### config.mk
export PLATFORM = asap7
export DESIGN_NAME = clock_digit_entry
export DESIGN_NICKNAME = d
export VERILOG_FILES = /design/src/rtl/clock_entry_pkg.sv /design/src/rtl/clock_digit_entry_timer.sv /design/src/rtl/clock_digit_entry.sv
export SDC_FILE = /design/constraint.sdc
export NUM_CORES = 1
export LEC_CHECK = 0
export BUFFER_PORTS_ARGS = -buffer_cell BUFx2_ASAP7_75t_R
export CORE_ASPECT_RATIO = 0.7
export CORE_MARGIN = 1.5
export CORE_UTILIZATION = 45
export CORNER = TC
export DETAILED_ROUTE_END_ITERATION = 7
export GPL_TIMING_DRIVEN = 0
export PLACE_DENSITY_LB_ADDON = 0.08
export SETUP_SLACK_MARGIN = 20.0
export SYNTH_ARGS = -nofsm -noshare
export SYNTH_HDL_FRONTEND = slang
export SYNTH_SLANG_ARGS = --single-unit
### constraint.sdc
# times in ps, capacitances in fF
create_clock -name clk -period 740 [get_ports clk]
set_input_delay 74 -clock clk [delete_from_list [all_inputs] [get_ports clk]]
set_output_delay 74 -clock clk [all_outputs]
set_load 1 [all_outputs]
### src/rtl/clock_entry_pkg.sv
`default_nettype none
// ============================================================================
// Module      : clock_entry_pkg
// Description : Shared types, key codes and BCD helper for the time-set
//               keypad entry path.
// Revision    : 1.0 - initial release
// ============================================================================
package clock_entry_pkg;

    // Entry FSM state encoding
    typedef enum logic [1:0] {
        ST_IDLE  = 2'd0,
        ST_TENS  = 2'd1,
        ST_ONES  = 2'd2,
        ST_CHECK = 2'd3
    } entry_state_t;

    // Keypad codes above the decimal digits
    localparam logic [3:0] KEY_CLEAR = 4'd10;
    localparam logic [3:0] KEY_ENTER = 4'd11;
    localparam logic [3:0] MAX_DIGIT = 4'd9;

    // tens*10 + ones using shifts only; largest result is 99, fits in 7 bits
    function automatic logic [6:0] bcd2_to_bin(input logic [3:0] tens, input logic [3:0] ones);
        logic [6:0] t7;
        t7 = {3'b000, tens};
        return (t7 << 3) + (t7 << 1) + {3'b000, ones};
    endfunction

endpackage
`default_nettype wire

### src/rtl/clock_digit_entry_timer.sv
`default_nettype none
// ============================================================================
// Module      : entry_timeout_timer
// Description : Idle-time down-counter for keypad entry. Reloads on clear,
//               decrements while enabled, flags expiry for one cycle.
// Revision    : 1.0 - initial release
// ============================================================================
module entry_timeout_timer #(
    parameter int TIMEOUT_CYCLES = 5_000_000
) (
    input  logic clk,
    input  logic resetn,
    input  logic clear,
    input  logic enable,
    output logic expire
);

    localparam int         C_W    = $clog2(TIMEOUT_CYCLES);
    localparam logic [C_W-1:0] C_LOAD = C_W'(TIMEOUT_CYCLES - 1);

    logic [C_W-1:0] r_count;

    // Reload on clear, otherwise count down toward zero while enabled
    always_ff @(posedge clk) begin
        if (!resetn) begin
            r_count <= '0;
        end else if (clear) begin
            r_count <= C_LOAD;
        end else if (enable && (r_count != '0)) begin
            r_count <= r_count - 1'b1;
        end
    end

    // Zero reached in an enabled cycle that is not being cleared
    assign expire = enable && !clear && (r_count == '0);

endmodule
`default_nettype wire

### src/rtl/clock_digit_entry.sv
`default_nettype none
// ============================================================================
// Module      : clock_digit_entry
// Description : Two-digit BCD keypad entry with range check against a
//               run-time limit; commits a 7-bit number with a valid strobe.
// Revision    : 1.0 - initial release
// ============================================================================
module clock_digit_entry
    import clock_entry_pkg::*;
#(
    parameter int TIMEOUT_CYCLES = 5_000_000
) (
    input  logic       clk,
    input  logic       resetn,
    input  logic       start,
    input  logic       key_valid,
    input  logic [3:0] key_code,
    input  logic [6:0] limit,
    output logic [6:0] number,
    output logic       number_valid,
    output logic       error,
    output logic       busy,
    output logic [1:0] digit_cnt,
    output logic [3:0] disp10,
    output logic [3:0] disp1
);

    entry_state_t r_state, w_state_d;
    logic [6:0]   r_number, w_number_d;
    logic         r_valid, w_valid_d;
    logic         r_error, w_error_d;
    logic         r_busy;
    logic [1:0]   r_cnt, w_cnt_d;
    logic [3:0]   r_disp10, w_disp10_d;
    logic [3:0]   r_disp1, w_disp1_d;
    logic         w_timer_clear;
    logic         w_timer_en;
    logic         w_expire;
    logic         w_is_digit;
    logic [6:0]   w_value;

    assign w_is_digit = (key_code <= MAX_DIGIT);
    assign w_value    = bcd2_to_bin(r_disp10, r_disp1);
    assign w_timer_en = (r_state == ST_TENS) || (r_state == ST_ONES);

    entry_timeout_timer #(
        .TIMEOUT_CYCLES (TIMEOUT_CYCLES)
    ) u_timer (
        .clk    (clk),
        .resetn (resetn),
        .clear  (w_timer_clear),
        .enable (w_timer_en),
        .expire (w_expire)
    );

    // Next-state, digit and strobe decode; START overrides everything
    always_comb begin
        w_state_d     = r_state;
        w_number_d    = r_number;
        w_valid_d     = 1'b0;
        w_error_d     = 1'b0;
        w_cnt_d       = r_cnt;
        w_disp10_d    = r_disp10;
        w_disp1_d     = r_disp1;
        w_timer_clear = 1'b0;

        if (start) begin
            w_state_d     = ST_TENS;
            w_cnt_d       = 2'd0;
            w_disp10_d    = 4'd0;
            w_disp1_d     = 4'd0;
            w_timer_clear = 1'b1;
        end else begin
            case (r_state)
                ST_TENS: begin
                    if (key_valid && w_is_digit) begin
                        w_disp10_d    = key_code;
                        w_cnt_d       = 2'd1;
                        w_state_d     = ST_ONES;
                        w_timer_clear = 1'b1;
                    end else if (key_valid && (key_code == KEY_CLEAR)) begin
                        w_disp10_d    = 4'd0;
                        w_disp1_d     = 4'd0;
                        w_cnt_d       = 2'd0;
                        w_timer_clear = 1'b1;
                    end else if ((key_valid && (key_code == KEY_ENTER)) || w_expire) begin
                        w_error_d = 1'b1;
                        w_cnt_d   = 2'd0;
                        w_state_d = ST_IDLE;
                    end
                end
                ST_ONES: begin
                    if (key_valid && w_is_digit) begin
                        w_disp1_d     = key_code;
                        w_cnt_d       = 2'd2;
                        w_state_d     = ST_CHECK;
                        w_timer_clear = 1'b1;
                    end else if (key_valid && (key_code == KEY_ENTER)) begin
                        // Single digit typed: it was really the ones digit
                        w_disp1_d  = r_disp10;
                        w_disp10_d = 4'd0;
                        w_state_d  = ST_CHECK;
                    end else if (key_valid && (key_code == KEY_CLEAR)) begin
                        w_disp10_d    = 4'd0;
                        w_disp1_d     = 4'd0;
                        w_cnt_d       = 2'd0;
                        w_state_d     = ST_TENS;
                        w_timer_clear = 1'b1;
                    end else if (w_expire) begin
                        w_error_d = 1'b1;
                        w_cnt_d   = 2'd0;
                        w_state_d = ST_IDLE;
                    end
                end
                ST_CHECK: begin
                    if (w_value <= limit) begin
                        w_number_d = w_value;
                        w_valid_d  = 1'b1;
                    end else begin
                        w_error_d = 1'b1;
                    end
                    w_cnt_d   = 2'd0;
                    w_state_d = ST_IDLE;
                end
                default: begin
                    w_state_d = r_state;
                end
            endcase
        end
    end

    // State and output registers
    always_ff @(posedge clk) begin
        if (!resetn) begin
            r_state  <= ST_IDLE;
            r_number <= 7'd0;
            r_valid  <= 1'b0;
            r_error  <= 1'b0;
            r_busy   <= 1'b0;
            r_cnt    <= 2'd0;
            r_disp10 <= 4'd0;
            r_disp1  <= 4'd0;
        end else begin
            r_state  <= w_state_d;
            r_number <= w_number_d;
            r_valid  <= w_valid_d;
            r_error  <= w_error_d;
            r_busy   <= (w_state_d != ST_IDLE);
            r_cnt    <= w_cnt_d;
            r_disp10 <= w_disp10_d;
            r_disp1  <= w_disp1_d;
        end
    end

    assign number       = r_number;
    assign number_valid = r_valid;
    assign error        = r_error;
    assign busy         = r_busy;
    assign digit_cnt    = r_cnt;
    assign disp10       = r_disp10;
    assign disp1        = r_disp1;

endmodule
`default_nettype wire

### asap7_excerpts/config.mk
# Excerpt of asap7/config.mk
# The design's config.mk overrides what is set with ?=.
export DONT_USE_CELLS          = *x1p*_ASAP7* *xp*_ASAP7*
export DONT_USE_CELLS          += SDF* ICG*
export MIN_ROUTING_LAYER       ?= M2
export MIN_CLK_ROUTING_LAYER   ?= M4
export MAX_ROUTING_LAYER       ?= M7
### asap7_excerpts/tech.lef
# Excerpt of asap7/lef/asap7_tech_1x_201209.lef
LAYER M2
  TYPE ROUTING ;
  DIRECTION HORIZONTAL ;
  WIDTH 0.018 ;
  PITCH 0.045 0.036 ;
END M2
LAYER M3
  TYPE ROUTING ;
  DIRECTION VERTICAL ;
  PITCH 0.036 ;
  WIDTH 0.018 ;
END M3
LAYER M4
  TYPE ROUTING ;
  DIRECTION HORIZONTAL ;
  PITCH 0.048 ;
  WIDTH 0.024 ;
END M4
LAYER M5
  TYPE ROUTING ;
  DIRECTION VERTICAL ;
  PITCH 0.048 ;
  WIDTH 0.024 ;
END M5
LAYER M6
  TYPE ROUTING ;
  DIRECTION HORIZONTAL ;
  PITCH 0.064 ;
  WIDTH 0.032 ;
END M6
LAYER M7
  TYPE ROUTING ;
  DIRECTION VERTICAL ;
  PITCH 0.064 ;
  WIDTH 0.032 ;
  TYPE ROUTING ;
  DIRECTION VERTICAL ;
END M7
# Excerpt of asap7/lef/asap7sc7p5t_28_R_1x_220121a.lef
SITE asap7sc7p5t
  CLASS CORE ;
  SIZE 0.054 BY 0.270 ;
END asap7sc7p5t
### asap7_excerpts/setRC.tcl
# Excerpt of asap7/setRC.tcl
# Resistance in kohm and capacitance in fF, per um of wire. Final timing uses extracted values instead.
set_layer_rc -layer M2 -resistance 4.62311E-02 -capacitance 1.84542E-01
set_layer_rc -layer M3 -resistance 3.63251E-02 -capacitance 1.53955E-01
set_layer_rc -layer M4 -resistance 2.03083E-02 -capacitance 1.89434E-01
set_layer_rc -layer M5 -resistance 1.93005E-02 -capacitance 1.71593E-01
set_layer_rc -layer M6 -resistance 1.18619E-02 -capacitance 1.76146E-01
set_layer_rc -layer M7 -resistance 1.25311E-02 -capacitance 1.47030E-01
set_wire_rc -signal -resistance 3.23151E-02 -capacitance 1.73323E-01
set_wire_rc -clock -resistance 5.13971E-02 -capacitance 1.44549E-01
### asap7_excerpts/cells.lib
/* Parts of the Liberty data used for synthesis and timing (excerpt, values as in the source).
   Cells: for some kinds of gate, the type with the most instances after synthesis. Some cells of
   the worst setup path after layout are included. Some of that path's arcs have their delay table,
   with only the index points near the path's slews and loads. Of an arc's conditions, only those
   that set its delay on the path are kept. Units and nominal conditions, the same in each file, are
   given once. Other cells, attributes and tables are omitted. */
/* asap7/lib/NLDM/asap7sc7p5t_AO_RVT_TT_nldm_211120.lib.gz */
library (asap7sc7p5t_AO_RVT_TT_nldm_211120) {
  delay_model : table_lookup;
  capacitive_load_unit (1,ff);
  leakage_power_unit : "1pW";
  time_unit : "1ps";
  voltage_unit : "1V";
  input_threshold_pct_fall : 50;
  input_threshold_pct_rise : 50;
  nom_temperature : 25;
  nom_voltage : 0.7;
  output_threshold_pct_fall : 50;
  output_threshold_pct_rise : 50;
  slew_lower_threshold_pct_fall : 10;
  slew_lower_threshold_pct_rise : 10;
  slew_upper_threshold_pct_fall : 90;
  slew_upper_threshold_pct_rise : 90;
  operating_conditions (PVT_0P7V_25C) {
    process : 1;
    temperature : 25;
    voltage : 0.7;
  }
  lu_table_template (delay_template_7x7_x1) {
    variable_1 : input_net_transition;
    variable_2 : total_output_net_capacitance;
  }
  cell (AO221x1_ASAP7_75t_R) {
    area : 0.1458;
    pin (Y) {
      direction : output;
      function : "(A1 * A2) + (B1 * B2) + (C)";
      timing () {
        related_pin : "C";
        timing_sense : positive_unate;
        timing_type : combinational;
        when : "(A1 * !A2 * !B1 * !B2)";
        cell_rise (delay_template_7x7_x1) {
          index_1 ("10, 20, 40, 80");
          index_2 ("0.72, 1.44, 2.88");
          values ( \
            "19.5392, 22.7839, 28.7486", \
            "22.9005, 26.1287, 32.0901", \
            "28.5142, 31.8007, 37.8167", \
            "36.2168, 39.6353, 45.7017" \
          );
        }
      }
    }
    pin (A1) {
      direction : input;
      capacitance : 0.47191;
      rise_capacitance : 0.464921;
      fall_capacitance : 0.47191;
    }
    pin (A2) {
      direction : input;
      capacitance : 0.437606;
      rise_capacitance : 0.435392;
      fall_capacitance : 0.437606;
    }
    pin (B1) {
      direction : input;
      capacitance : 0.517836;
      rise_capacitance : 0.517645;
      fall_capacitance : 0.517836;
    }
    pin (B2) {
      direction : input;
      capacitance : 0.484954;
      rise_capacitance : 0.484954;
      fall_capacitance : 0.479405;
    }
    pin (C) {
      direction : input;
      capacitance : 0.481658;
      rise_capacitance : 0.475252;
      fall_capacitance : 0.481658;
    }
  }
}
/* asap7/lib/NLDM/asap7sc7p5t_INVBUF_RVT_TT_nldm_220122.lib.gz */
library (asap7sc7p5t_INVBUF_RVT_TT_nldm_211120) {
  cell (INVx1_ASAP7_75t_R) {
    area : 0.04374;
    leakage_power () {
      value : 51.1588;
    }
    pin (Y) {
      direction : output;
      function : "!A";
    }
    pin (A) {
      direction : input;
      capacitance : 0.619928;
      rise_capacitance : 0.619928;
      fall_capacitance : 0.619647;
    }
  }
}
/* asap7/lib/NLDM/asap7sc7p5t_OA_RVT_TT_nldm_211120.lib.gz */
library (asap7sc7p5t_OA_RVT_TT_nldm_211120) {
  lu_table_template (delay_template_7x7_x1) {
    variable_1 : input_net_transition;
    variable_2 : total_output_net_capacitance;
  }
  cell (OA211x2_ASAP7_75t_R) {
    area : 0.11664;
    pin (Y) {
      direction : output;
      function : "(A1 * B * C) + (A2 * B * C)";
      timing () {
        related_pin : "A2";
        timing_sense : positive_unate;
        timing_type : combinational;
        cell_rise (delay_template_7x7_x1) {
          index_1 ("20, 40, 80");
          index_2 ("1.44, 2.88, 5.76");
          values ( \
            "29.9906, 34.1595, 41.0495", \
            "35.6082, 39.7212, 46.6285", \
            "43.3734, 47.622, 54.6366" \
          );
        }
      }
    }
    pin (A1) {
      direction : input;
      capacitance : 0.488092;
      rise_capacitance : 0.483123;
      fall_capacitance : 0.488092;
    }
    pin (A2) {
      direction : input;
      capacitance : 0.516908;
      rise_capacitance : 0.516651;
      fall_capacitance : 0.516908;
    }
    pin (B) {
      direction : input;
      capacitance : 0.393812;
      rise_capacitance : 0.393812;
      fall_capacitance : 0.387549;
    }
    pin (C) {
      direction : input;
      capacitance : 0.404454;
      rise_capacitance : 0.404454;
      fall_capacitance : 0.395856;
    }
  }
  cell (OA21x2_ASAP7_75t_R) {
    area : 0.10206;
    leakage_power () {
      value : 177.822;
    }
    pin (Y) {
      direction : output;
      function : "(A1 * B) + (A2 * B)";
    }
    pin (A1) {
      direction : input;
      capacitance : 0.554684;
      rise_capacitance : 0.547145;
      fall_capacitance : 0.554684;
    }
    pin (A2) {
      direction : input;
      capacitance : 0.584891;
      rise_capacitance : 0.583924;
      fall_capacitance : 0.584891;
    }
    pin (B) {
      direction : input;
      capacitance : 0.572654;
      rise_capacitance : 0.572654;
      fall_capacitance : 0.565111;
    }
  }
}
/* asap7/lib/NLDM/asap7sc7p5t_SEQ_RVT_TT_nldm_220123.lib */
library (asap7sc7p5t_SEQ_RVT_TT_nldm_220123) {
  lu_table_template (delay_template_7x7) {
    variable_1 : input_net_transition;
    variable_2 : total_output_net_capacitance;
  }
  cell (DFFHQNx1_ASAP7_75t_R) {
    area : 0.2916;
    leakage_power () {
      value : 229.737;
    }
    pin (QN) {
      direction : output;
      function : "IQN";
      timing () {
        related_pin : "CLK";
        timing_sense : non_unate;
        timing_type : rising_edge;
        cell_rise (delay_template_7x7) {
          index_1 ("20, 40");
          index_2 ("5.76, 11.52");
          values ( \
            "77.9935, 101.628", \
            "83.3979, 107.046" \
          );
        }
      }
    }
    pin (CLK) {
      direction : input;
      capacitance : 0.474736;
      rise_capacitance : 0.474467;
      fall_capacitance : 0.474736;
    }
    pin (D) {
      direction : input;
      capacitance : 0.558822;
      rise_capacitance : 0.558822;
      fall_capacitance : 0.555706;
    }
    ff (IQN,IQNN) {
      clocked_on : "CLK";
      next_state : "!D";
    }
  }
}
/* asap7/lib/NLDM/asap7sc7p5t_SIMPLE_RVT_TT_nldm_211120.lib.gz */
library (asap7sc7p5t_SIMPLE_RVT_TT_nldm_211120) {
  lu_table_template (delay_template_7x7_x1) {
    variable_1 : input_net_transition;
    variable_2 : total_output_net_capacitance;
  }
  cell (AND3x1_ASAP7_75t_R) {
    area : 0.08748;
    leakage_power () {
      value : 100.76;
    }
    pin (Y) {
      direction : output;
      function : "(A * B * C)";
    }
    pin (A) {
      direction : input;
      capacitance : 0.589755;
      rise_capacitance : 0.589102;
      fall_capacitance : 0.589755;
    }
    pin (B) {
      direction : input;
      capacitance : 0.553015;
      rise_capacitance : 0.553015;
      fall_capacitance : 0.541101;
    }
    pin (C) {
      direction : input;
      capacitance : 0.55229;
      rise_capacitance : 0.55229;
      fall_capacitance : 0.539277;
    }
  }
  cell (FAx1_ASAP7_75t_R) {
    area : 0.20412;
    pin (CON) {
      direction : output;
      function : "(!A * !B) + (!A * !CI) + (!B * !CI)";
    }
    pin (SN) {
      direction : output;
      function : "(A * B * !CI) + (A * !B * CI) + (!A * B * CI) + (!A * !B * !CI)";
      timing () {
        related_pin : "A";
        timing_sense : non_unate;
        timing_type : combinational;
        cell_fall (delay_template_7x7_x1) {
          index_1 ("40, 80");
          index_2 ("1.44, 2.88");
          values ( \
            "61.0362, 88.2461", \
            "70.3093, 98.3887" \
          );
        }
      }
    }
    pin (A) {
      direction : input;
      capacitance : 1.82696;
      rise_capacitance : 1.82329;
      fall_capacitance : 1.82696;
    }
    pin (B) {
      direction : input;
      capacitance : 1.99671;
      rise_capacitance : 1.99586;
      fall_capacitance : 1.99671;
    }
    pin (CI) {
      direction : input;
      capacitance : 1.49446;
      rise_capacitance : 1.4923;
      fall_capacitance : 1.49446;
    }
  }
  cell (NAND2x1_ASAP7_75t_R) {
    area : 0.08748;
    pin (Y) {
      direction : output;
      function : "(!A) + (!B)";
      timing () {
        related_pin : "A";
        timing_sense : negative_unate;
        timing_type : combinational;
        cell_rise (delay_template_7x7_x1) {
          index_1 ("20, 40, 80, 160");
          index_2 ("1.44, 2.88, 5.76");
          values ( \
            "18.7545, 24.5881, 36.0576", \
            "25.3203, 32.1452, 43.7216", \
            "34.8475, 43.9521, 58.3469", \
            "48.1528, 60.5689, 80.4883" \
          );
        }
      }
    }
    pin (A) {
      direction : input;
      capacitance : 0.990183;
      rise_capacitance : 0.990183;
      fall_capacitance : 0.953971;
    }
    pin (B) {
      direction : input;
      capacitance : 0.990331;
      rise_capacitance : 0.988843;
      fall_capacitance : 0.990331;
    }
  }
}
### Use of the excerpt's cells after synthesis

Instances and area
* DFFHQNx1: count 45, area of all instances 13.122 um2
* INVx1: count 39, area of all instances 1.706 um2
* OA21x2: count 26, area of all instances 2.654 um2
* AND3x1: count 24, area of all instances 2.100 um2
* OA211x2: count 13, area of all instances 1.516 um2
* NAND2x1: count 11, area of all instances 0.962 um2
* FAx1: count 3, area of all instances 0.612 um2
* AO221x1: count 3, area of all instances 0.437 um2
* types not in the excerpt (31): count 134, area of all instances 16.271 um2
* all cells: count 298, area of all instances 39.381 um2

### Cell delays on the worst setup path of the routed design

With extracted wires. A load is pins plus wire; the timer also models wire resistance, so a delay can differ from the table's value at that load.

* path kind: register to register
* launch clock arrival: 57.2 ps

Arcs
* DFFHQNx1: arc CLK->QN, edges rise->rise, input wire delay 0.0 ps, input slew 26.1 ps, fanout 5, load capacitance 6.72 fF, arc delay 82.9 ps
* FAx1: arc A->SN, edges rise->fall, input wire delay 1.6 ps, input slew 71.2 ps, fanout 2, load capacitance 2.30 fF, arc delay 84.3 ps
* NAND2x1: arc A->Y, edges fall->rise, input wire delay 0.3 ps, input slew 72.6 ps, fanout 1, load capacitance 1.60 fF, arc delay 34.0 ps
* FAx1: arc CI->SN, edges rise->fall, input wire delay 0.1 ps, input slew 35.0 ps, fanout 4, load capacitance 3.42 fF, arc delay 95.7 ps
* INVx1: arc A->Y, edges fall->rise, input wire delay 0.7 ps, input slew 103.4 ps, fanout 1, load capacitance 0.41 fF, arc delay 19.9 ps
* AO22x1: arc A1->Y, edges rise->rise, input wire delay 0.0 ps, input slew 23.3 ps, fanout 2, load capacitance 1.59 fF, arc delay 29.7 ps
* AO221x1: arc C->Y, edges rise->rise, input wire delay 0.1 ps, input slew 20.1 ps, fanout 2, load capacitance 2.00 fF, arc delay 28.3 ps
* AO21x1: arc A2->Y, edges rise->rise, input wire delay 0.3 ps, input slew 24.7 ps, fanout 4, load capacitance 2.38 fF, arc delay 29.4 ps
* AND3x1: arc B->Y, edges rise->rise, input wire delay 0.2 ps, input slew 25.7 ps, fanout 5, load capacitance 3.75 fF, arc delay 40.9 ps
* OA211x2: arc A2->Y, edges rise->rise, input wire delay 1.0 ps, input slew 40.0 ps, fanout 1, load capacitance 0.69 fF, arc delay 33.5 ps

* arrival time: 540.0 ps
* data required time: 786.6 ps
* setup slack: 246.6 ps

==> impl_metrics.json <==
{
  "fillers": 484,
  "finalClockSkew_ps": 4.134,
  "synth.avg_cell_area_um2": 0.1322,
  "finalHoldViolCount": 0,
  "dr.max_layer_used": "M5",
  "slew_viol_final": 0,
  "synth_cell_types": 39,
  "critical-path-slowest-cell": "FAx1",
  "critPathCapture": "number[4]",
  "power_density_nw_per_um2": 3189,
  "layout_setup_ws_ps": 246.6,
  "drc": 0,
  "htreeDepth": 2,
  "crit_chain": "FAx1 -> NAND2x1 -> FAx1 -> INVx1 -> AO22x1 -> AO221x1 -> AO21x1 -> AND3x1 -> OA211x2",
  "tightest_slew_ps": 108.5,
  "hold_path.class": "primary input to flip-flop",
  "grt_max_degree": 15,
  "cp_max_fo": 5,
  "grtUsageTotal_pct": 6.355,
  "p_leak_nw": 40.13,
  "wirelength_m2_um": 392,
  "fin_crit_ps": 493.4,
  "fp.coreArea_um2": 84.10,
  "dp_hpwl_um": 613.3,
  "power.switching_w": 0.00003992,
  "drt_iter0_drc": 64,
  "wl_per_cell_um": 2.008,
  "area_growth_pct": 12.36,
  "async_flop_share_pct": 0,
  "start_util_pct": 46.83,
  "netlist_top_cells_area": "DFFHQNx1, OA21x2, AND3x1",
  "timing.critical_path.buf_inv": 1,
  "synth_common_cells": "DFFHQNx1, INVx1, OA21x2",
  "placementRows": 28,
  "wl_m4_um": 71,
  "crit_family": "adder cells",
  "finalSetupTns_ps": 0,
  "drive_above_1_share_pct": 40.00,
  "route.antenna.remaining_nets": 0,
  "r2r-end": "number[4]",
  "grt_pass1_vias": 2552,
  "swShare_pct": 28.29,
  "synthesis.nets": 316,
  "ys_warn_count": 1,
  "slowest_delay_ps": 96,
  "postCtsHoldBufs": 0,
  "wl_m3_um": 315,
  "synthCells": 298,
  "r2r-start": "disp10[0]",
  "peakVddDrop_uv": 1542,
  "p_int_w": 0.0001012,
  "port_buffers": 34,
  "clkTransAtPathRegs_ps": 27,
  "arrival_ps": 540,
  "tritoncts": "done",
  "rrSetupSlack_ps": 247,
  "p_comb_share_pct": 17.6,
  "timing.critical_path.mode_cell": "FAx1",
  "route.final.wire_length_um": 795,
  "outcome": "finished clean",
  "slew_headroom_pct": 66.09,
  "yosysMostFrequentCell": "DFFHQNx1",
  "grt_first_pass_wirelength_um": 1236,
  "fmax_mhz": 2027,
  "r2r_cells": 9,
  "maxCapViolations": 0,
  "post-cts-setup-buffers": 0,
  "clkPwrFrac_pct": 28.0,
  "firstDrtPassIters": 4,
  "ys_dominant_reg_cell": "DFFHQNx1",
  "yosys.area.top_type_share_pct": 33.32,
  "numCtsBuffers": 5,
  "insertion_delay_ps": 58,
  "endpoint_kind": "flip-flop",
  "crit_start": "disp10[0]",
  "ys_ff_latch": 45,
  "die_area_um2": 153.5,
  "critPathRequiredTime_ps": 787,
  "finalCritPeriodShare_pct": 66.68,
  "viasPerCell": 7.189,
  "ys_seq_area_share_pct": 33.32,
  "fin_nets": 357,
  "cts_root_buf": "BUFx4",
  "rsz0062_at_grt": "no",
  "finalSetupViolations": 0,
  "clockBufferDepth": 2,
  "syn_area_um2": 39.38,
  "diodes": 0,
  "path_class": "flip-flop to flip-flop",
  "place.gp.congestion": 0.5255,
  "synth_top_area_cell": "DFFHQNx1",
  "fp.dieW_um": 14.18,
  "detailedPlace.worstSlack_ps": 250.8,
  "die_h_um": 10.83,
  "num_io_pins": 35,
  "p_seq_share_pct": 54.4,
  "cts_sinks": 45,
  "path_depth": 9,
  "start_kind": "flip-flop",
  "cts.repair.resized": 0,
  "vias": 2847,
  "gr-total-overflow": 0
}
## layout by cell type (no fill, tap or decap), types with 10 or more instances in the layout
cell / Yosys / layout
INVx1: 39 / 39
XNOR2x1: 11 / 11
AND3x1: 24 / 24
BUFx2: 8 / 43
AND4x1: 14 / 14
DFFHQNx1: 45 / 45
NAND2x1: 11 / 11
AND2x2: 14 / 14
OA21x2: 26 / 26
OA211x2: 13 / 13
XNOR2x2: 10 / 10
## per-layer routing
| layer | up-vias | track usage (%) |
|---|---|---|
| M4 | 19 | 2.215 |
| M6 | 0 | 0 |
| M5 | 0 | 1.178 |
| M1 | 1121 | - |
| M3 | 147 | 10.25 |
| M2 | 1560 | 17.46 |
| M7 | - | 0 |
## sequential cells by signal, summed over array words and instances, names as in the netlist
| signal | flops |
|---|---|
| u_timer.r_count | 23 |
| number | 7 |
| disp10 | 4 |
| disp1 | 4 |
| digit_cnt | 2 |
| r_state | 2 |
| busy | 1 |
| error | 1 |
| number_valid | 1 |
## kinds of logic (layout without fill, tap and decap cells)
kind of cell    after synthesis  count (layout)  synth area share (%)
simple gates                 93              93                 22.84
xor+xnor                     24              24                 10.18
flops                        45              45                 33.32
buf+inv                      49              91                 6.479
fa+ha+maj                     6               6                 2.555
compound gates               81              81                 24.62
## how the worst min path moves through the flow
stage	from	to	slack, ps	cells after the start
5_1_grt	resetn	number[0]	56	3
3_5_place_dp	number[0]	number[0]	58	1
2_1_floorplan	number[0]	number[0]	57	1
3_3_place_gp	number[0]	number[0]	58	1
6_report	resetn	number[0]	56	3
4_1_cts	resetn	number[0]	56	3
## power by group through the flow
stage | Sequential (W) | Clock, W | Combinational [W]
4_1_cts | 0.0000768 | 0.0000402 | 0.0000249
5_1_grt | 0.0000769 | 0.0000425 | 0.0000260
6_report | 0.0000768 | 0.0000395 | 0.0000249
2_1_floorplan | 0.0000795 | 0 | 0.0000198
3_3_place_gp | 0.0000798 | 0 | 0.0000246
3_5_place_dp | 0.0000798 | 0 | 0.0000247
## stage by stage
stage | hold slack, ps | area (µm²) | cells | power, W | util (%)
2_1_floorplan | 56.53 | 39.38 | 298 | 0.00009932 | -
3_3_place_gp | 58.30 | 43.49 | 388 | 0.0001044 | 51.72
3_5_place_dp | 58.31 | 43.49 | 388 | 0.0001045 | 51.72
4_1_cts | 55.63 | 44.25 | 396 | 0.0001418 | 52.62
5_1_grt | 55.79 | 44.25 | 396 | 0.0001455 | 52.62
6_report | 55.72 | 44.25 | 396 | 0.0001411 | 52.62
## tightest hold or removal path, stage by stage
cell,delay (ps)
BUFx2,21
INVx1,20
AOI211x1,13
## layout make-up
class | count | area, µm² | area share, %
buffer | 10 | 0.8456 | 1.911
clock buffer | 6 | 0.5832 | 1.318
clock inverter | 2 | 0.1750 | 0.3954
tap | 56 | 1.633 | 3.690
sequential | 45 | 13.12 | 29.65
multi-input combinational | 204 | 23.71 | 53.58
inverter | 39 | 1.706 | 3.855
timing repair buffer | 34 | 2.479 | 5.601
(Power assumes the default switching activity.)
